This design was run with modified .lib files in place of the original ASAP7 PDK's. Gate delays, capacitances and power were changed (see the excerpt below), so these are not the results of the original ASAP7. The PDK's .lef, .gds and wire RC files are unchanged.

===== src/rtl/mpmc11_chan_sched.sv =====
// Channel scheduler for the MPMC per-channel read-command FIFOs: two-class
// round-robin with anti-starvation promotion, one-cycle read strobe, grant held until done.
package mpmc11_pkg;
  typedef enum logic [2:0] {IDLE, INIT, CALIB, READ, WRITE, REFRESH} mpmc11_state_t;
endpackage

module mpmc11_chan_sched #(
  parameter int NCHAN      = 8,
  parameter int STARVE_LIM = 7
) (
  input  logic                       clk,
  input  logic                       rst_n,
  input  mpmc11_pkg::mpmc11_state_t  state,
  input  logic                       calib_complete,
  input  logic [NCHAN-1:0]           empty,
  input  logic [NCHAN-1:0]           rd_rst_busy,
  input  logic [NCHAN-1:0]           hipri,
  input  logic                       done,
  output logic [NCHAN-1:0]           rd,
  output logic [$clog2(NCHAN)-1:0]   ch,
  output logic                       cmd_valid,
  output logic                       busy
);

  localparam int CW = $clog2(NCHAN);
  localparam int WW = $clog2(STARVE_LIM + 1);

  typedef enum logic [1:0] {S_IDLE, S_POP, S_LAT, S_BUSY} fsm_t;

  fsm_t             fsm;
  logic [CW-1:0]    rr_ptr;
  logic [WW-1:0]    wait_cnt [NCHAN];

  logic [NCHAN-1:0] elig;
  logic [NCHAN-1:0] starve;
  logic [NCHAN-1:0] cls_mask;
  logic [CW-1:0]    gsel;
  logic             found;
  logic [CW:0]      pos;

  assign elig = ~empty & ~rd_rst_busy;

  always_comb begin
    starve = '0;
    for (int unsigned i = 0; i < NCHAN; i++)
      starve[i] = elig[i] && (wait_cnt[i] == WW'(STARVE_LIM));
  end

  // Highest non-empty class wins; round-robin applies only within that class.
  always_comb begin
    if (|starve)
      cls_mask = starve;
    else if (|(elig & hipri))
      cls_mask = elig & hipri;
    else
      cls_mask = elig;
  end

  always_comb begin
    found = 1'b0;
    gsel  = '0;
    pos   = '0;
    for (int unsigned k = 0; k < NCHAN; k++) begin
      pos = {1'b0, rr_ptr} + (CW+1)'(k);
      if (pos >= (CW+1)'(NCHAN))
        pos = pos - (CW+1)'(NCHAN);
      if (!found && cls_mask[pos[CW-1:0]]) begin
        found = 1'b1;
        gsel  = pos[CW-1:0];
      end
    end
  end

  always_ff @(posedge clk or negedge rst_n) begin
    if (!rst_n) begin
      fsm       <= S_IDLE;
      rd        <= '0;
      ch        <= '0;
      cmd_valid <= 1'b0;
      busy      <= 1'b0;
      rr_ptr    <= '0;
      for (int unsigned i = 0; i < NCHAN; i++)
        wait_cnt[i] <= '0;
    end else begin
      rd        <= '0;
      cmd_valid <= 1'b0;
      unique case (fsm)
        S_IDLE: begin
          if (state == mpmc11_pkg::IDLE && calib_complete && found) begin
            rd     <= NCHAN'(1) << gsel;
            ch     <= gsel;
            busy   <= 1'b1;
            fsm    <= S_POP;
            rr_ptr <= (gsel == CW'(NCHAN-1)) ? '0 : gsel + 1'b1;
            for (int unsigned i = 0; i < NCHAN; i++) begin
              if (CW'(i) == gsel)
                wait_cnt[i] <= '0;
              else if (!elig[i])
                wait_cnt[i] <= '0;
              else if (wait_cnt[i] != WW'(STARVE_LIM))
                wait_cnt[i] <= wait_cnt[i] + 1'b1;
            end
          end
        end
        S_POP: begin
          if (!calib_complete) begin
            busy <= 1'b0;
            fsm  <= S_IDLE;
          end else begin
            cmd_valid <= 1'b1;
            fsm       <= S_LAT;
          end
        end
        S_LAT: begin
          if (!calib_complete || done) begin
            busy <= 1'b0;
            fsm  <= S_IDLE;
          end else begin
            fsm <= S_BUSY;
          end
        end
        S_BUSY: begin
          if (!calib_complete || done) begin
            busy <= 1'b0;
            fsm  <= S_IDLE;
          end
        end
      endcase
    end
  end

endmodule


===== config.mk =====
export PLATFORM = asap7
export DESIGN_NAME = mpmc11_chan_sched
export DESIGN_NICKNAME = d
export VERILOG_FILES = /design/src/rtl/mpmc11_chan_sched.sv
export SDC_FILE = /design/constraint.sdc
export NUM_CORES = 1
export LEC_CHECK = 0
export BC_NLDM_LIB_FILES = /design/modified/asap7sc7p5t_AO_RVT_FF_nldm_211120.lib /design/modified/asap7sc7p5t_INVBUF_RVT_FF_nldm_220122.lib /design/modified/asap7sc7p5t_OA_RVT_FF_nldm_211120.lib /design/modified/asap7sc7p5t_SIMPLE_RVT_FF_nldm_211120.lib /design/modified/asap7sc7p5t_SEQ_RVT_FF_nldm_220123.lib
export BUFFER_PORTS_ARGS = -buffer_cell BUFx3_ASAP7_75t_R
export CAP_MARGIN = 10
export CELL_PAD_IN_SITES_DETAIL_PLACEMENT = 1
export CELL_PAD_IN_SITES_GLOBAL_PLACEMENT = 1
export CORE_ASPECT_RATIO = 1.25
export CORE_MARGIN = 2
export CORE_UTILIZATION = 52
export CORNER = BC
export CTS_CLUSTER_DIAMETER = 8
export DETAILED_ROUTE_END_ITERATION = 10
export GPL_ROUTABILITY_DRIVEN = 0
export PLACE_DENSITY = 0.86
export SLEW_MARGIN = 25
export SYNTH_ARGS = -nofsm -noshare
export SYNTH_HDL_FRONTEND = slang
export SYNTH_SLANG_ARGS = --single-unit

===== constraint.sdc =====
# times in ps, capacitances in fF
create_clock -name clk -period 1012 [get_ports clk]
set_input_delay 151.8 -clock clk [delete_from_list [all_inputs] [get_ports clk]]
set_output_delay 151.8 -clock clk [all_outputs]
set_load 10 [all_outputs]

===== asap7_excerpts/config.mk =====
# Some lines of asap7/config.mk
# The design's config.mk overrides what is set with ?=.
export DONT_USE_CELLS          = *x1p*_ASAP7* *xp*_ASAP7*
export DONT_USE_CELLS          += SDF* ICG*
export IO_PLACER_H             ?= M4
export IO_PLACER_V             ?= M5
export MIN_ROUTING_LAYER       ?= M2
export MIN_CLK_ROUTING_LAYER   ?= M4
export MAX_ROUTING_LAYER       ?= M7

===== asap7_excerpts/tech.lef =====
# Some lines of asap7/lef/asap7_tech_1x_201209.lef
LAYER M2
  TYPE ROUTING ;
  DIRECTION HORIZONTAL ;
  WIDTH 0.018 ;
  PITCH 0.045 0.036 ;
END M2
LAYER M3
  TYPE ROUTING ;
  DIRECTION VERTICAL ;
  PITCH 0.036 ;
  WIDTH 0.018 ;
END M3
LAYER M4
  TYPE ROUTING ;
  DIRECTION HORIZONTAL ;
  PITCH 0.048 ;
  WIDTH 0.024 ;
END M4
LAYER M5
  TYPE ROUTING ;
  DIRECTION VERTICAL ;
  PITCH 0.048 ;
  WIDTH 0.024 ;
END M5
LAYER M6
  TYPE ROUTING ;
  DIRECTION HORIZONTAL ;
  PITCH 0.064 ;
  WIDTH 0.032 ;
END M6
LAYER M7
  TYPE ROUTING ;
  DIRECTION VERTICAL ;
  PITCH 0.064 ;
  WIDTH 0.032 ;
  TYPE ROUTING ;
  DIRECTION VERTICAL ;
END M7
# Some lines of asap7/lef/asap7sc7p5t_28_R_1x_220121a.lef
SITE asap7sc7p5t
  CLASS CORE ;
  SIZE 0.054 BY 0.270 ;
END asap7sc7p5t

===== asap7_excerpts/setRC.tcl =====
# Some lines of asap7/setRC.tcl
# Resistance in kohm and capacitance in fF, per um of wire. Final timing uses extracted values instead.
set_layer_rc -layer M2 -resistance 4.62311E-02 -capacitance 1.84542E-01
set_layer_rc -layer M3 -resistance 3.63251E-02 -capacitance 1.53955E-01
set_layer_rc -layer M4 -resistance 2.03083E-02 -capacitance 1.89434E-01
set_layer_rc -layer M5 -resistance 1.93005E-02 -capacitance 1.71593E-01
set_layer_rc -layer M6 -resistance 1.18619E-02 -capacitance 1.76146E-01
set_layer_rc -layer M7 -resistance 1.25311E-02 -capacitance 1.47030E-01
set_wire_rc -signal -resistance 3.23151E-02 -capacitance 1.73323E-01
set_wire_rc -clock -resistance 5.13971E-02 -capacitance 1.44549E-01

===== asap7_excerpts/modified/cells.lib =====
/* Modified .lib (not the original ASAP7 values) */
/* An excerpt, not the whole library; the values are the modified ones that the flow read. It holds,
   for a selection of cell families, the type with the most instances after synthesis (run 1). Some
   cells of the worst setup path after synthesis (run 1) are included. Delay tables are given for
   some arcs of that path, cut to the rows and columns near its slews and loads. Where several
   tables fit an arc's edges, the slowest sets its delay; tables that set no delay on this path are
   left out. Further tables are examples, with their first few index points only. Units and nominal
   conditions, the same in each file, are given once. Everything else is left out. */
/* /design/modified/asap7sc7p5t_AO_RVT_FF_nldm_211120.lib (modified) */
library (asap7sc7p5t_AO_RVT_FF_nldm_211120) {
  delay_model : table_lookup;
  capacitive_load_unit (1,ff);
  leakage_power_unit : "1pW";
  time_unit : "1ps";
  voltage_unit : "1V";
  nom_voltage : 0.77;
  lu_table_template (delay_template_7x7_x1) {
    variable_1 : input_net_transition;
    variable_2 : total_output_net_capacitance;
  }
  cell (AO221x2_ASAP7_75t_R) {
    area : 0.16038;
    pin (Y) {
      direction : output;
      function : "(A1 * A2) + (B1 * B2) + (C)";
      timing () {
        related_pin : "B1";
        timing_sense : positive_unate;
        timing_type : combinational;
        when : "(A1 * !A2 * B2 * !C)";
        cell_fall (delay_template_7x7_x1) {
          index_1 ("10, 20, 40");
          index_2 ("1.44, 2.88, 5.76, 11.52");
          values ( \
            "39.2568, 43.8823, 51.3637, 63.8579", \
            "43.5612, 48.1868, 55.6487, 68.165", \
            "52.0986, 56.7764, 64.242, 76.7766" \
          );
        }
      }
    }
    pin (A1) {
      direction : input;
      capacitance : 0.419155;
    }
    pin (A2) {
      direction : input;
      capacitance : 0.391543;
    }
    pin (B1) {
      direction : input;
      capacitance : 0.456503;
    }
    pin (B2) {
      direction : input;
      capacitance : 0.429705;
    }
    pin (C) {
      direction : input;
      capacitance : 0.427198;
    }
  }
  cell (AO32x1_ASAP7_75t_R) {
    area : 0.11664;
    leakage_power () {
      value : 166.962;
    }
    pin (Y) {
      direction : output;
      function : "(A1 * A2 * A3) + (B1 * B2)";
    }
    pin (A1) {
      direction : input;
      capacitance : 0.444746;
    }
    pin (A2) {
      direction : input;
      capacitance : 0.37579;
    }
    pin (A3) {
      direction : input;
      capacitance : 0.413958;
    }
    pin (B1) {
      direction : input;
      capacitance : 0.388727;
    }
    pin (B2) {
      direction : input;
      capacitance : 0.354471;
    }
  }
}
/* /design/modified/asap7sc7p5t_INVBUF_RVT_FF_nldm_220122.lib (modified) */
library (asap7sc7p5t_INVBUF_RVT_FF_nldm_211120) {
  lu_table_template (delay_template_7x7_x1) {
    variable_1 : input_net_transition;
    variable_2 : total_output_net_capacitance;
  }
  cell (BUFx2_ASAP7_75t_R) {
    area : 0.0729;
    leakage_power () {
      value : 233.972;
    }
    pin (Y) {
      direction : output;
      function : "A";
    }
    pin (A) {
      direction : input;
      capacitance : 0.513567;
    }
  }
  cell (BUFx3_ASAP7_75t_R) {
    area : 0.08748;
    pin (Y) {
      direction : output;
      function : "A";
      timing () {
        related_pin : "A";
        timing_sense : positive_unate;
        timing_type : combinational;
        cell_rise (delay_template_7x7_x1) {
          index_1 ("5, 10, 20");
          index_2 ("1.44, 2.88, 5.76");
          values ( \
            "11.1351, 12.7399, 15.5218", \
            "12.6027, 14.1865, 16.9578", \
            "15.1925, 16.7952, 19.5786" \
          );
        }
      }
    }
    pin (A) {
      direction : input;
      capacitance : 0.617227;
    }
  }
  cell (INVx1_ASAP7_75t_R) {
    area : 0.04374;
    leakage_power () {
      value : 42.4011;
    }
    pin (Y) {
      direction : output;
      function : "!A";
      timing () {
        related_pin : "A";
        timing_sense : negative_unate;
        timing_type : combinational;
        cell_rise (delay_template_7x7_x1) {
          index_1 ("5, 10, 20");
          index_2 ("0.72, 1.44, 2.88");
          values ( \
            "5.14806, 7.10554, 10.9386", \
            "6.61307, 8.77241, 12.5882", \
            "8.68634, 11.5546, 16.0743" \
          );
        }
      }
    }
    pin (A) {
      direction : input;
      capacitance : 0.717902;
    }
  }
}
/* /design/modified/asap7sc7p5t_OA_RVT_FF_nldm_211120.lib (modified) */
library (asap7sc7p5t_OA_RVT_FF_nldm_211120) {
  lu_table_template (delay_template_7x7_x1) {
    variable_1 : input_net_transition;
    variable_2 : total_output_net_capacitance;
  }
  power_lut_template (power_template_7x7_x1) {
    variable_1 : input_transition_time;
    variable_2 : total_output_net_capacitance;
  }
  cell (OA211x2_ASAP7_75t_R) {
    area : 0.11664;
    leakage_power () {
      value : 288.958;
    }
    pin (Y) {
      direction : output;
      function : "(A1 * B * C) + (A2 * B * C)";
      internal_power () {
        related_pin : "C";
        when : "(!A1 * A2 * B)";
        rise_power (power_template_7x7_x1) {
          index_1 ("5, 10");
          index_2 ("1.44, 2.88, 5.76");
          values ( \
            "0.203172, 0.208483, 0.216658", \
            "0.201288, 0.206419, 0.214665" \
          );
        }
      }
    }
    pin (A1) {
      direction : input;
      capacitance : 0.551989;
    }
    pin (A2) {
      direction : input;
      capacitance : 0.581827;
    }
    pin (B) {
      direction : input;
      capacitance : 0.445757;
    }
    pin (C) {
      direction : input;
      capacitance : 0.456206;
    }
  }
  cell (OA21x2_ASAP7_75t_R) {
    area : 0.10206;
    pin (Y) {
      direction : output;
      function : "(A1 * B) + (A2 * B)";
      timing () {
        related_pin : "A2";
        timing_sense : positive_unate;
        timing_type : combinational;
        cell_rise (delay_template_7x7_x1) {
          index_1 ("10, 20, 40");
          index_2 ("1.44, 2.88");
          values ( \
            "28.7052, 33.0977", \
            "33.4215, 37.8026", \
            "39.8741, 44.3695" \
          );
        }
      }
    }
    pin (A1) {
      direction : input;
      capacitance : 0.630724;
    }
    pin (A2) {
      direction : input;
      capacitance : 0.66146;
    }
    pin (B) {
      direction : input;
      capacitance : 0.649047;
    }
  }
}
/* /design/modified/asap7sc7p5t_SIMPLE_RVT_FF_nldm_211120.lib (modified) */
library (asap7sc7p5t_SIMPLE_RVT_FF_nldm_250407) {
  lu_table_template (delay_template_7x7) {
    variable_1 : input_net_transition;
    variable_2 : total_output_net_capacitance;
  }
  power_lut_template (power_template_7x7) {
    variable_1 : input_transition_time;
    variable_2 : total_output_net_capacitance;
  }
  cell (AND2x2_ASAP7_75t_R) {
    area : 0.08748;
    cell_leakage_power : 216.593;
    leakage_power () {
      value : 216.593;
    }
    pin (Y) {
      direction : output;
      function : "(A * B)";
      internal_power () {
        related_pin : "B";
        rise_power (power_template_7x7) {
          index_1 ("5, 10");
          index_2 ("1.44, 2.88, 5.76");
          values ( \
            "0.65832, 0.680304, 0.701464", \
            "0.648366, 0.667582, 0.690882" \
          );
        }
      }
    }
    pin (A) {
      direction : input;
      capacitance : 0.52594;
    }
    pin (B) {
      direction : input;
      capacitance : 0.53662;
    }
  }
  cell (AND4x1_ASAP7_75t_R) {
    area : 0.10206;
    pin (Y) {
      direction : output;
      function : "(A * B * C * D)";
      timing () {
        related_pin : "D";
        timing_sense : positive_unate;
        timing_type : combinational;
        cell_fall (delay_template_7x7) {
          index_1 ("10, 20");
          index_2 ("0.72, 1.44, 2.88");
          values ( \
            "14.7404, 16.8921, 20.7727", \
            "18.0366, 20.2066, 24.0794" \
          );
        }
      }
    }
    pin (A) {
      direction : input;
      capacitance : 0.611559;
    }
    pin (B) {
      direction : input;
      capacitance : 0.570889;
    }
    pin (C) {
      direction : input;
      capacitance : 0.569263;
    }
    pin (D) {
      direction : input;
      capacitance : 0.585952;
    }
  }
  cell (NAND2x1_ASAP7_75t_R) {
    area : 0.08748;
    cell_leakage_power : 109.534;
    leakage_power () {
      value : 109.534;
    }
    pin (Y) {
      direction : output;
      function : "(!A) + (!B)";
      timing () {
        related_pin : "A";
        timing_sense : negative_unate;
        timing_type : combinational;
        cell_rise (delay_template_7x7) {
          index_1 ("5, 10, 20");
          index_2 ("0.72, 1.44, 2.88");
          values ( \
            "9.38348, 11.8062, 16.5157", \
            "11.3667, 13.8039, 18.5454", \
            "14.8761, 17.776, 22.7044" \
          );
        }
      }
    }
    pin (A) {
      direction : input;
      capacitance : 0.981872;
    }
    pin (B) {
      direction : input;
      capacitance : 0.9833;
    }
  }
  cell (NOR2x1_ASAP7_75t_R) {
    area : 0.08748;
    cell_leakage_power : 94.0394;
    leakage_power () {
      value : 94.0394;
    }
    pin (Y) {
      direction : output;
      function : "(!A * !B)";
    }
    pin (A) {
      direction : input;
      capacitance : 1.10033;
    }
    pin (B) {
      direction : input;
      capacitance : 1.11523;
    }
  }
  cell (NOR3x1_ASAP7_75t_R) {
    area : 0.16038;
    pin (Y) {
      direction : output;
      function : "(!A * !B * !C)";
      timing () {
        related_pin : "A";
        timing_sense : negative_unate;
        timing_type : combinational;
        cell_rise (delay_template_7x7) {
          index_1 ("10, 20, 40");
          index_2 ("2.88, 5.76");
          values ( \
            "24.4363, 37.8817", \
            "29.5632, 43.0521", \
            "36.9542, 53.2816" \
          );
        }
      }
    }
    pin (A) {
      direction : input;
      capacitance : 1.44958;
    }
    pin (B) {
      direction : input;
      capacitance : 1.41045;
    }
    pin (C) {
      direction : input;
      capacitance : 1.37077;
    }
  }
  cell (OR3x1_ASAP7_75t_R) {
    area : 0.08748;
    cell_leakage_power : 109.21;
    leakage_power () {
      value : 109.21;
    }
    pin (Y) {
      direction : output;
      function : "(A) + (B) + (C)";
    }
    pin (A) {
      direction : input;
      capacitance : 0.62101;
    }
    pin (B) {
      direction : input;
      capacitance : 0.582528;
    }
    pin (C) {
      direction : input;
      capacitance : 0.613955;
    }
  }
  cell (OR5x1_ASAP7_75t_R) {
    area : 0.11664;
    pin (Y) {
      direction : output;
      function : "(A) + (B) + (C) + (D) + (E)";
      timing () {
        related_pin : "E";
        timing_sense : positive_unate;
        timing_type : combinational;
        cell_fall (delay_template_7x7) {
          index_1 ("5, 10, 20");
          index_2 ("0.72, 1.44");
          values ( \
            "36.5496, 40.2327", \
            "37.5189, 41.1929", \
            "39.206, 42.8829" \
          );
        }
      }
    }
    pin (A) {
      direction : input;
      capacitance : 0.538973;
    }
    pin (B) {
      direction : input;
      capacitance : 0.496354;
    }
    pin (C) {
      direction : input;
      capacitance : 0.49445;
    }
    pin (D) {
      direction : input;
      capacitance : 0.494836;
    }
    pin (E) {
      direction : input;
      capacitance : 0.533567;
    }
  }
  cell (TIEHIx1_ASAP7_75t_R) {
    area : 0.04374;
    cell_leakage_power : 2.17076;
    leakage_power () {
      value : 2.17076;
    }
    pin (H) {
      direction : output;
      function : "1";
    }
  }
  cell (XNOR2x2_ASAP7_75t_R) {
    area : 0.16038;
    cell_leakage_power : 355.039;
    leakage_power () {
      value : 355.039;
    }
    pin (Y) {
      direction : output;
      function : "(A * B) + (!A * !B)";
      timing () {
        related_pin : "A";
        timing_sense : non_unate;
        timing_type : combinational;
        cell_rise (delay_template_7x7) {
          index_1 ("5, 10");
          index_2 ("1.44, 2.88, 5.76");
          values ( \
            "37.1162, 41.1748, 48.4616", \
            "39.1844, 43.2527, 50.5321" \
          );
        }
      }
    }
    pin (A) {
      direction : input;
      capacitance : 1.32033;
    }
    pin (B) {
      direction : input;
      capacitance : 1.23749;
    }
  }
}
/* /design/modified/asap7sc7p5t_SEQ_RVT_FF_nldm_220123.lib (modified) */
library (asap7sc7p5t_SEQ_RVT_FF_nldm_220123) {
  lu_table_template (delay_template_7x7) {
    variable_1 : input_net_transition;
    variable_2 : total_output_net_capacitance;
  }
  power_lut_template (passive_power_template_7x1) {
    variable_1 : input_transition_time;
  }
  cell (DFFASRHQNx1_ASAP7_75t_R) {
    area : 0.37908;
    leakage_power () {
      value : 402.316;
    }
    pin (QN) {
      direction : output;
      function : "IQN";
      timing () {
        related_pin : "CLK";
        timing_sense : non_unate;
        timing_type : rising_edge;
        cell_rise (delay_template_7x7) {
          index_1 ("5, 10, 20");
          index_2 ("0.72, 1.44");
          values ( \
            "58.7408, 64.3565", \
            "61.1498, 66.7816", \
            "65.4552, 71.0876" \
          );
        }
      }
    }
    pin (CLK) {
      direction : input;
      capacitance : 0.593719;
      internal_power () {
        when : "(!D * !RESETN * !SETN * !QN)";
        rise_power (passive_power_template_7x1) {
          index_1 ("5, 10");
          values ( \
            "0.25422, 0.250542" \
          );
        }
      }
    }
    pin (D) {
      direction : input;
      capacitance : 0.735646;
    }
    pin (RESETN) {
      direction : input;
      capacitance : 0.947433;
    }
    pin (SETN) {
      direction : input;
      capacitance : 1.37406;
    }
    ff (IQN,IQNN) {
      clear : "!SETN";
      clocked_on : "CLK";
      next_state : "!D";
      preset : "!RESETN";
    }
  }
}

(results with the modified .lib)
; ---- The excerpt's cells in the synthesized netlist (run 1)
[synth_cell_usage]
columns = cell, n, total_area_um2
row1 = DFFASRHQNx1, 42, 15.921
row2 = INVx1, 32, 1.400
row3 = AND2x2, 27, 2.362
row4 = NOR2x1, 23, 2.012
row5 = OA211x2, 21, 2.449
row6 = OA21x2, 20, 2.041
row7 = NAND2x1, 19, 1.662
row8 = AO32x1, 18, 2.100
row9 = BUFx2, 18, 1.312
row10 = OR3x1, 17, 1.487
row11 = OR5x1, 9, 1.050
row12 = AND4x1, 6, 0.612
row13 = AO221x2, 3, 0.481
row14 = XNOR2x2, 3, 0.481
row15 = BUFx3, 3, 0.262
row16 = NOR3x1, 1, 0.160
row17 = TIEHIx1, 1, 0.044
row18 = types not in the excerpt (24), 136, 17.365
row19 = total, 399, 53.202

; ---- Slew, load and delay along the worst setup path after synthesis (run 1)
; No wires, ideal clock.
[synth_launch]
kind = input-to-reg
port_arrival_ps = 151.8
[synth_path_arcs]
columns = cell, pins, edges, input_transition_ps, load_fF, arc_delay_ps
row1 = OR5x1, E to Y, fall to fall, 0.0, 1.28, 38.4
row2 = AND4x1, D to Y, fall to fall, 17.5, 1.18, 18.6
row3 = BUFx6f, A to Y, fall to fall, 9.4, 6.62, 14.6
row4 = AO32x1, B2 to Y, fall to fall, 8.7, 0.56, 33.9
row5 = OA31x2, B1 to Y, fall to fall, 12.7, 2.06, 39.4
row6 = AO221x2, B1 to Y, fall to fall, 19.5, 3.29, 49.0
row7 = AO32x2, A3 to Y, fall to fall, 23.9, 3.79, 56.4
row8 = OA21x2, A1 to Y, fall to fall, 25.9, 0.51, 34.0
row9 = AO21x1, B to Y, fall to fall, 10.6, 2.06, 31.7
row10 = NOR3x1, A to Y, fall to rise, 22.1, 4.15, 36.4
row11 = AO22x2, A2 to Y, rise to rise, 56.8, 2.41, 47.1
row12 = OA21x2, A2 to Y, rise to rise, 20.6, 0.84, 31.8
row13 = AO221x1, A1 to Y, rise to rise, 13.5, 0.62, 34.6
row14 = BUFx3, A to Y, rise to rise, 14.5, 0.74, 13.0
[synth_capture]
t_arrival_ps = 630.8
required_time_ps = 988.9
path_slack_ps = 358.1

(results with the modified .lib)
==> impl_metrics.tcl, run 1 <==
set metrics [dict create \
    pin_count 44 \
    cts_made_buffers 5 \
    place_area_sq_um 59.12 \
    hold_violations 0 \
    critPathSlowestCell "DFFASRHQNx1" \
    critPathLaunchType "flip-flop" \
    wl_m3_microns 732 \
    drc 0 \
    clock-sinks 42 \
    syn_inst 399 \
    path_clk_slew_ps 22 \
    p_leak_nw 71.45 \
    path_buf_inv 1 \
    grt_max_degree 51 \
    core_sq_um 99.23 \
    critical_path.cell_chain "INVx1 -> OA211x2 -> AO221x1 -> AO32x1 -> OA211x2 -> AO32x1 -> OAI21x1 -> AND3x1 -> OA31x2 -> OA211x2" \
    drive_gt1_share_pct 35.76 \
    dp_hpwl_microns 1042 \
    syn_area_sq_um 53.20 \
    ys_types 41 \
    crit_top_cell "OA211x2" \
    cap_violations 0 \
    wl_per_cell_microns 2.413 \
    first_iter_violations 171 \
    dpl_worst_slack_ps 255.9 \
    final_common_cell "BUFx3" \
    slew_viol_final 0 \
    ys_seq_area_share_pct 29.93 \
    fin_nets 497 \
    hold_path_depth 1 \
    finalCriticalPeriod_ps 747.5 \
    cts_setup_buffers 0 \
    finalWorstSetupSlack_ps 264.5 \
    rsz0062_at_grt "no" \
    diodes 0 \
    skew_ps 3.269 \
    dieArea_sq_um 199.7 \
    grt_pass1_wl_microns 2061 \
    groute.usage.overall_pct 7.995 \
    m4_length_microns 116 \
    max_freq_mhz 1338 \
    vias 4348 \
    top_layer "M5" \
    fin_area_sq_um 60.61 \
    max_stage_delay_ps 150 \
    cts_tree "built" \
    vias_per_cell 7.920 \
    grt_overflow_total 0 \
    end_kind "flip-flop" \
    ff2ff_path_depth 10 \
    portBuffers 43 \
    yosysWarningCount 1 \
    placementRows 41 \
    htree_levels 2 \
    cp.depth 10 \
    finalSetupViolCount 0 \
    wl_m2_microns 430 \
    clock_path_buffers 2 \
    initial_utilization_pct 53.61 \
    clock_latency_ps 43 \
    setup-tns-final_ps 0 \
    final_antenna_net_count 0 \
    crit_type "reg -> reg" \
    status "completed" \
    fp.dieW_microns 13.05 \
    cts_resized 0 \
    hold_class "reg -> reg" \
    cp.required_ps 1034 \
    fill_cells 768 \
    final_cell_mix "44 x BUFx3, 42 x DFFASRHQNx1, 42 x TIEHIx1" \
    period_share_pct 73.87 \
    synth_area_leaders "DFFASRHQNx1 30%, OA211x2 4.6%, OA31x2 4.5%" \
    synth-async-reset-ratio_pct 100.0 \
    powerDensity_nw_per_um2 8945 \
    max_slew_margin_pct 39.59 \
    cp_top_family "compound AO/OA/AOI/OAI gates" \
    grt_pass1_vias 4054 \
    synth_seq_cells 42 \
    crit_arrival_ps 770 \
    cts_hold_buf 0 \
    cts_root_buffer "BUFx4" \
    yosys.area.top_type_share_pct 29.93 \
    area_growth_syn_to_layout_pct 13.92 \
    synth_ff_type "DFFASRHQNx1" \
    drt-pass1-iter-count 4 \
    fin_total_pwr_mw 0.5422 \
    worst_pin_slew_ps 193.3 \
    crit_fanout 21 \
    ir_drop_v 0.003561 \
    syn_avg_cell_area_sq_um 0.1333 \
    die_h_microns 15.31 \
    synth_area_leader_cell "DFFASRHQNx1" \
    drt-total-wl_microns 1325 \
]
cell type report:
type / count / area (sq um) / share of cell area, %
tie cells: 42 / 1.837 / 3.031
multi-input cells: 299 / 33.72 / 55.64
clock buffers: 7 / 1.385 / 2.285
flip-flops and latches: 42 / 15.92 / 26.27
well taps: 82 / 2.391 / 3.945
inverters: 32 / 1.400 / 2.309
clock inverters: 1 / 0.1021 / 0.1684
repair buffers: 44 / 3.849 / 6.351
worst paths after layout:
path | from | slack, ps | to
worst max-delay path | rr_ptr[1] | 264 | wait_cnt[13]
worst min-delay path | ch[2] | 67 | ch[2]
worst max register to register | rr_ptr[1] | 264 | wait_cnt[13]
worst min register to register | ch[2] | 67 | ch[2]
max in group asynchronous | rst_n | 874 | wait_cnt[5]
min in group asynchronous | rst_n | 96 | rr_ptr[0]
synthesized netlist by cell type, types with 2 or more instances:
cell and count:
NAND3x1 2, AO31x2 5, AO32x2 2, OR5x1 9
OA31x2 11, OA21x2 20, AO32x1 18, DFFASRHQNx1 42
NAND2x1 19, OA211x2 21, BUFx2 18, NAND2x2 2
AOI21x1 6, AND2x2 27, AND3x1 23, OR4x1 6
OR2x2 12, BUFx6f 3, NOR2x1 23, AO221x2 3
AOI22x1 9, AND4x1 6, OR3x1 17, AO22x2 2
XNOR2x2 3, BUFx3 3, AO21x1 18, INVx1 32
OAI21x1 16, AOI221x1 2, AO221x1 9
state kept, by name, indices dropped and copies added, names as in the netlist:
register and cells:
ch 3, rd 8, fsm 2, cmd_valid 1, rr_ptr 3, wait_cnt 24
busy 1
metal layers:
metal / vias to the layer above / GRT usage, %
M5: 0 / 2.269
M1: 1592 / -
M6: 0 / 0
M3: 254 / 18.19
M2: 2459 / 15.77
M4: 43 / 2.264
M7: - / 0
through the flow:
step	hold slack [ps]	util, %	std cells
5_1_grt	69.53	61.08	549
3_5_place_dp	67.20	59.58	541
2_1_floorplan	62.97	-	440
3_3_place_gp	65.51	59.58	541
6_report	67.16	61.08	549
4_1_cts	67.47	61.08	549
logic make-up (layout without fill, tap and decap cells):
family / after synthesis / count (layout) / share of synthesized area [%]
compound gates: 145 / 145 / 35.49
buf+inv: 57 / 84 / 6.632
xor+xnor: 4 / 4 / 1.206
simple gates: 150 / 150 / 26.66
flops: 42 / 42 / 29.93
other cells: 1 / 42 / 0.08221
power by group:
group	switching, mW	internal [mW]
logic	0.212	0.170
registers	0.0381	0.0654
clock network	0.0261	0.0303
total	0.276	0.266
Note: power is estimated with default switching activity, not from simulation.
==> run 2: changes to the inputs <==
CORE_UTILIZATION = 43   (was 52)
PLACE_DENSITY = 0.76   (was 0.86)
clock period = 630 ps   (was 1012 ps; I/O delays follow)
(results with the modified .lib)
==> run 2 against run 1 <==
  * Cell area up 7.3%
  * Register-to-register slack worse by 250 ps
  * Combinational power up 90%
  * Via count up 5.0%
  * Non-clock buffer count up 47
  * Highest routed layer unchanged
==> impl_metrics.tcl, run 2 (synthesis gave the netlist of run 1 again) <==
set metrics [dict create \
    die_h_microns 16.44 \
    hold_violations 0 \
    skew_ps 4.385 \
    wl_per_cell_microns 2.316 \
    final_cell_mix "88 x BUFx3, 42 x DFFASRHQNx1, 42 x TIEHIx1" \
    critPathSlowestCell "DFFASRHQNx1" \
    fin_nets 544 \
    seq_power_share_pct 13.8 \
    area_growth_syn_to_layout_pct 22.20 \
    crit_type "reg -> reg" \
    hold_class "in -> async" \
    dp_hpwl_microns 1102 \
    core_sq_um 120.1 \
    powerDensity_nw_per_um2 14160 \
    p_comb_share_pct 78.9 \
    max_freq_mhz 1623 \
    grt_max_degree 54 \
    end_kind "flip-flop" \
    finalSetupViolCount 0 \
    largestRegisters "wait_cnt: 24 flops, rd: 8 flops" \
    p_leak_nw 83.32 \
    crit_arrival_ps 640 \
    portBuffers 43 \
    groute.usage.overall_pct 7.259 \
    cts_root_buffer "BUFx4" \
    fp.dieW_microns 13.95 \
    clock_path_buffers 2 \
    layout.area.seq_sq_um 15.92 \
    crit_top_cell "AO32x1" \
    initial_utilization_pct 44.31 \
    vias_per_cell 7.558 \
    fin_total_pwr_mw 0.9204 \
    pin_count 44 \
    place_area_sq_um 63.67 \
    path_buf_inv 1 \
    dp.cells 593 \
    cts_made_buffers 5 \
    grt_pass1_vias 4287 \
    drive_gt1_share_pct 41.63 \
    drt-total-wl_microns 1399 \
    regMostFlops "wait_cnt" \
    status "completed" \
    path_clk_slew_ps 23 \
    largest_reg_flops 24 \
    dieArea_sq_um 229.2 \
    use_m3_pct 16.31 \
    cp.required_ps 654 \
    grt-busiest-layer "M3" \
    diodes 0 \
    cp_top_family "compound AO/OA/AOI/OAI gates" \
    cts_tree "built" \
    cp-startpoint "wait_cnt[10]" \
    grt_overflow_total 0 \
    slew_viol_final 0 \
    p_sw_share_pct 50.61 \
    p_int_mw 0.4546 \
    htree_levels 2 \
    final_antenna_net_count 0 \
    cts_resized 0 \
    m2_usage_pct 14.49 \
    drt-pass1-iter-count 4 \
    fin_area_sq_um 65.01 \
    fill_cells 876 \
    finalCriticalPeriod_ps 616.2 \
    period_share_pct 97.81 \
    reg2reg_from "wait_cnt[10]" \
    rsz0062_at_grt "no" \
    p_sw_mw 0.4658 \
    critical_path.cell_chain "BUFx3 -> OR5x1 -> AND4x1 -> AO21x1 -> OA31x2 -> AO32x1 -> AO32x1 -> AOI221x1 -> AND4x2 -> AO221x2 -> AO32x2 -> OA21x2 -> OA211x2" \
    cap_violations 0 \
    vias 4565 \
    crit_fanout 10 \
    clock-sinks 42 \
    final_common_cell "BUFx3" \
    placementRows 45 \
    multi_input_area_sq_um 33.72 \
    worst_pin_slew_ps 132.8 \
    pwr-share-clk_pct 7.3 \
    max_slew_margin_pct 58.49 \
    first_iter_violations 131 \
    clock_latency_ps 45 \
    stdcell_count 604 \
    drc 0 \
    grt_pass1_wl_microns 2163 \
    critPathLaunchType "flip-flop" \
    max_stage_delay_ps 66 \
    ir_drop_v 0.004724 \
    grt_util_m4_pct 1.876 \
]
==> run 2: cell count changes in the layout (fill, tap and decap cells not counted) <==
cell | before | now
BUFx3 | 44 | 88
BUFx6f | 0 | 2
BUFx24 | 2 | 1
CKINVDCx5p33 | 0 | 1
INVx8 | 0 | 1
==> run 2: worst reg2reg max path, stage delays in order (launching register included) <==
cell and delay, ps:
DFFASRHQNx1 66, BUFx3 19, OR5x1 43, AND4x1 37
AO21x1 38, OA31x2 39, AO32x1 52, AO32x1 47
AOI221x1 35, AND4x2 43, AO221x2 54, AO32x2 47
OA21x2 39, OA211x2 38
==> run 2: metrics by stage <==
step	util, %	setup slack, ps	setup TNS [ps]	hold WS (ps)
detailed placement	53.03	-9.594	-72.86	69.69
global placement	53.03	-10.42	-101.1	66.03
floorplan	-	33.38	0	62.97
global route	54.15	0.7939	0	37.38
CTS	53.93	9.718	0	45.45
finish	54.15	13.79	0	37.87
==> run 2: cell type report <==
cell class | count | area share, %
Sequential cell | 42 | 24.49
Multi-Input combinational cell | 299 | 51.87
Tie cell | 42 | 2.826
Clock inverter | 3 | 0.8746
Inverter | 32 | 2.153
Tap cell | 90 | 4.037
Clock buffer | 5 | 0.7849
Timing Repair Buffer | 91 | 12.96
==> run 2: metal layers <==
metal  share of wire (%)  wire, microns
M2                    34            478
M3                    54            755
M4                   7.6            107
M5                   4.1             58
M6                     0              0
M7                     0              0
==> run 2: power groups by stage <==
stage	Combinational [mW]	Clock, mW	Sequential (mW)
2_1_floorplan	0.561	0	0.143
3_3_place_gp	0.711	0	0.129
3_5_place_dp	0.718	0	0.129
4_1_cts	0.721	0.0666	0.128
5_1_grt	0.754	0.0692	0.129
6_report	0.726	0.0669	0.127
==> run 2: path summary, 6_finish.rpt <==
check / slack (ps) / endpoint / depth (start not counted)
worst max-delay path: 14 / wait_cnt[15] / 13
worst min-delay path: 38 / wait_cnt[11] / 1
worst max register to register: 14 / wait_cnt[15] / 13
worst min register to register: 70 / ch[2] / 1
max in group asynchronous: 549 / wait_cnt[3] / 1
min in group clk: 51 / cmd_valid / 2
==> run 2: what timing repair did <==
action,in CTS,in global routing
setup endpoints to repair,0,13
setup buffers,0,3
hold buffers,0,0
endpoints found under the hold margin,0,0
==> run 3: changes to the inputs <==
ABC_CLOCK_PERIOD_IN_PS = 630   (was default)
CAP_MARGIN = 20   (was 10)
CORE_UTILIZATION = 39   (was 43)
PLACE_DENSITY = 0.7   (was 0.76)
(results with the modified .lib)
==> run 3 against run 2 <==
  * Sequential share of layout area fell by 0.23 points
  * Count of clock-buffer cells in the layout rose by 2
  * Cell area rose by 0.94%
  * Largest cell class unchanged
  * Die area rose by 7.5%
  * Via count fell by 1.4%
  * Critical path depth fell by 1
  * Power rose by 2.4%
  * First-iteration DRC count rose by 14%
  * Register-to-register slack improved by 2 ps
  * Worst setup slack improved by 1.8 ps
  * Non-clock buffer count rose by 5
  * Fmax rose by 0.29%
==> impl_metrics.tcl, run 3 (synthesis gave the netlist of run 1 again) <==
set metrics [dict create \
    p_sw_share_pct 48.68 \
    rrSetupSlack_ps 16 \
    cts_root_buffer "BUFx4" \
    grt_pass1_wl_microns 2171 \
    path_clk_slew_ps 22 \
    status "completed" \
    p_sw_mw 0.4586 \
    area_growth_syn_to_layout_pct 23.35 \
    groute.usage.overall_pct 6.783 \
    regMostFlops "wait_cnt" \
    skew_ps 3.912 \
    cp.required_ps 666 \
    drive_gt1_share_pct 42.20 \
    finalSetupViolCount 0 \
    setup-tns-final_ps 0 \
    period_share_pct 97.53 \
    critPathSlowestCell "DFFASRHQNx1" \
    pwr-share-clk_pct 9.7 \
    p_leak_nw 84.52 \
    layout.area.seq_sq_um 15.92 \
    fill_cells 911 \
    place_area_sq_um 64.14 \
    placementRows 47 \
    htree_levels 2 \
    max_slew_margin_pct 58.08 \
    final_antenna_net_count 0 \
    drc 0 \
    fp.dieW_microns 14.45 \
    seq_power_share_pct 13.5 \
    drt-pass1-iter-count 4 \
    grt_max_degree 43 \
    end_kind "flip-flop" \
    max_freq_mhz 1627 \
    initial_utilization_pct 40.44 \
    critical_path.cell_chain "OR5x1 -> AND4x1 -> AO21x1 -> OA31x2 -> AO32x1 -> AO32x1 -> OR2x2 -> AO21x1 -> AO221x2 -> AO32x2 -> OA21x2 -> OA211x2" \
    fin_area_sq_um 65.62 \
    vias_per_cell 7.346 \
    hold_class "in -> async" \
    clock_latency_ps 44 \
    m4_length_microns 83 \
    largestRegisters "wait_cnt: 24 flops, rd: 8 flops" \
    multi_input_area_sq_um 33.72 \
    ir_drop_v 0.005779 \
    rsz0062_at_grt "no" \
    worst_pin_slew_ps 134.2 \
    slew_viol_final 0 \
    wl_m3_microns 756 \
    fin_nets 549 \
    cap_violations 0 \
    grt_overflow_total 0 \
    cts_hold_buf 0 \
    largest_reg_flops 24 \
    cts_setup_buffers 0 \
    dieArea_sq_um 246.4 \
    cts_tree "built" \
    vias 4503 \
    first_iter_violations 149 \
    cts_made_buffers 5 \
    die_h_microns 17.06 \
    portBuffers 43 \
    pin_count 44 \
    cts_resized 0 \
    crit_type "reg -> reg" \
    finalCriticalPeriod_ps 614.5 \
    diodes 0 \
    powerDensity_nw_per_um2 14360 \
    crit_arrival_ps 651 \
    hold_violations 0 \
    clock_path_buffers 2 \
    dp_hpwl_microns 1134 \
    core_sq_um 131.6 \
    wl_per_cell_microns 2.302 \
    wl_m2_microns 511 \
    critPathLaunchType "flip-flop" \
    p_int_mw 0.4834 \
    drt-total-wl_microns 1411 \
    p_comb_share_pct 76.8 \
    grt_pass1_vias 4271 \
    clock-sinks 42 \
    final_cell_mix "94 x BUFx3, 42 x DFFASRHQNx1, 42 x TIEHIx1" \
    final_common_cell "BUFx3" \
    crit_fanout 8 \
    max_stage_delay_ps 85 \
]
run 3: cell count changes in the layout (fill, tap and decap cells not counted), sizes merged:
cell	before	now
BUF	96	103
CKINVDC	1	0
INV	34	33
run 3: metal layers:
| layer | vias up | part of all wire [%] | GRT usage, % |
|---|---|---|---|
| M4 | 41 | 5.9 | 1.364 |
| M6 | 0 | 0 | 0 |
| M1 | 1696 | - | - |
| M7 | - | 0 | 0 |
| M5 | 0 | 4.3 | 2.200 |
| M3 | 171 | 54 | 15.31 |
| M2 | 2595 | 36 | 13.70 |
run 3: power groups by stage:
stage               Combinational, mW  Sequential (mW)  Clock (mW)
global placement                0.711            0.129           0
finish                          0.723            0.127      0.0915
CTS                             0.721            0.127      0.0924
floorplan                       0.561            0.143           0
detailed placement              0.717            0.129           0
global route                    0.752            0.129      0.0950
run 3: through the flow:
stage / setup WS [ps] / hold WS [ps] / utilization (%) / total power [mW] / std cells
2_1_floorplan: 33.38 / 62.97 / - / 0.7040 / 440
3_3_place_gp: 7.243 / 66.15 / 48.75 / 0.8405 / 605
3_5_place_dp: 2.292 / 66.25 / 48.75 / 0.8468 / 605
4_1_cts: 22.08 / 44.92 / 49.88 / 0.9405 / 613
5_1_grt: 3.150 / 40.01 / 49.88 / 0.9760 / 613
6_report: 15.54 / 38.97 / 49.88 / 0.9421 / 613
run 3: final timing paths:
kind | from | cells after the start | endpoint
max in group asynchronous | rst_n | 1 | rr_ptr[2]
min in group clk | calib_complete | 2 | cmd_valid
worst max-delay path | wait_cnt[10] | 12 | wait_cnt[16]
worst min register to register | ch[2] | 1 | ch[2]
worst max register to register | wait_cnt[10] | 12 | wait_cnt[16]
worst min-delay path | rst_n | 1 | wait_cnt[20]
run 3: critical path: cells and delay by family (launching register included):
kind	cells	cell delay (ps)
compound gates	9	408
simple gates	3	111
flops	1	85
run 3: area by class of cell:
cell class / count / area share [%]
multi-input combinational: 299 / 51.39
tap: 94 / 4.177
clock buffer: 7 / 2.111
clock inverter: 1 / 0.1555
sequential: 42 / 24.26
inverter: 32 / 2.133
tie: 42 / 2.799
timing repair buffer: 96 / 12.97
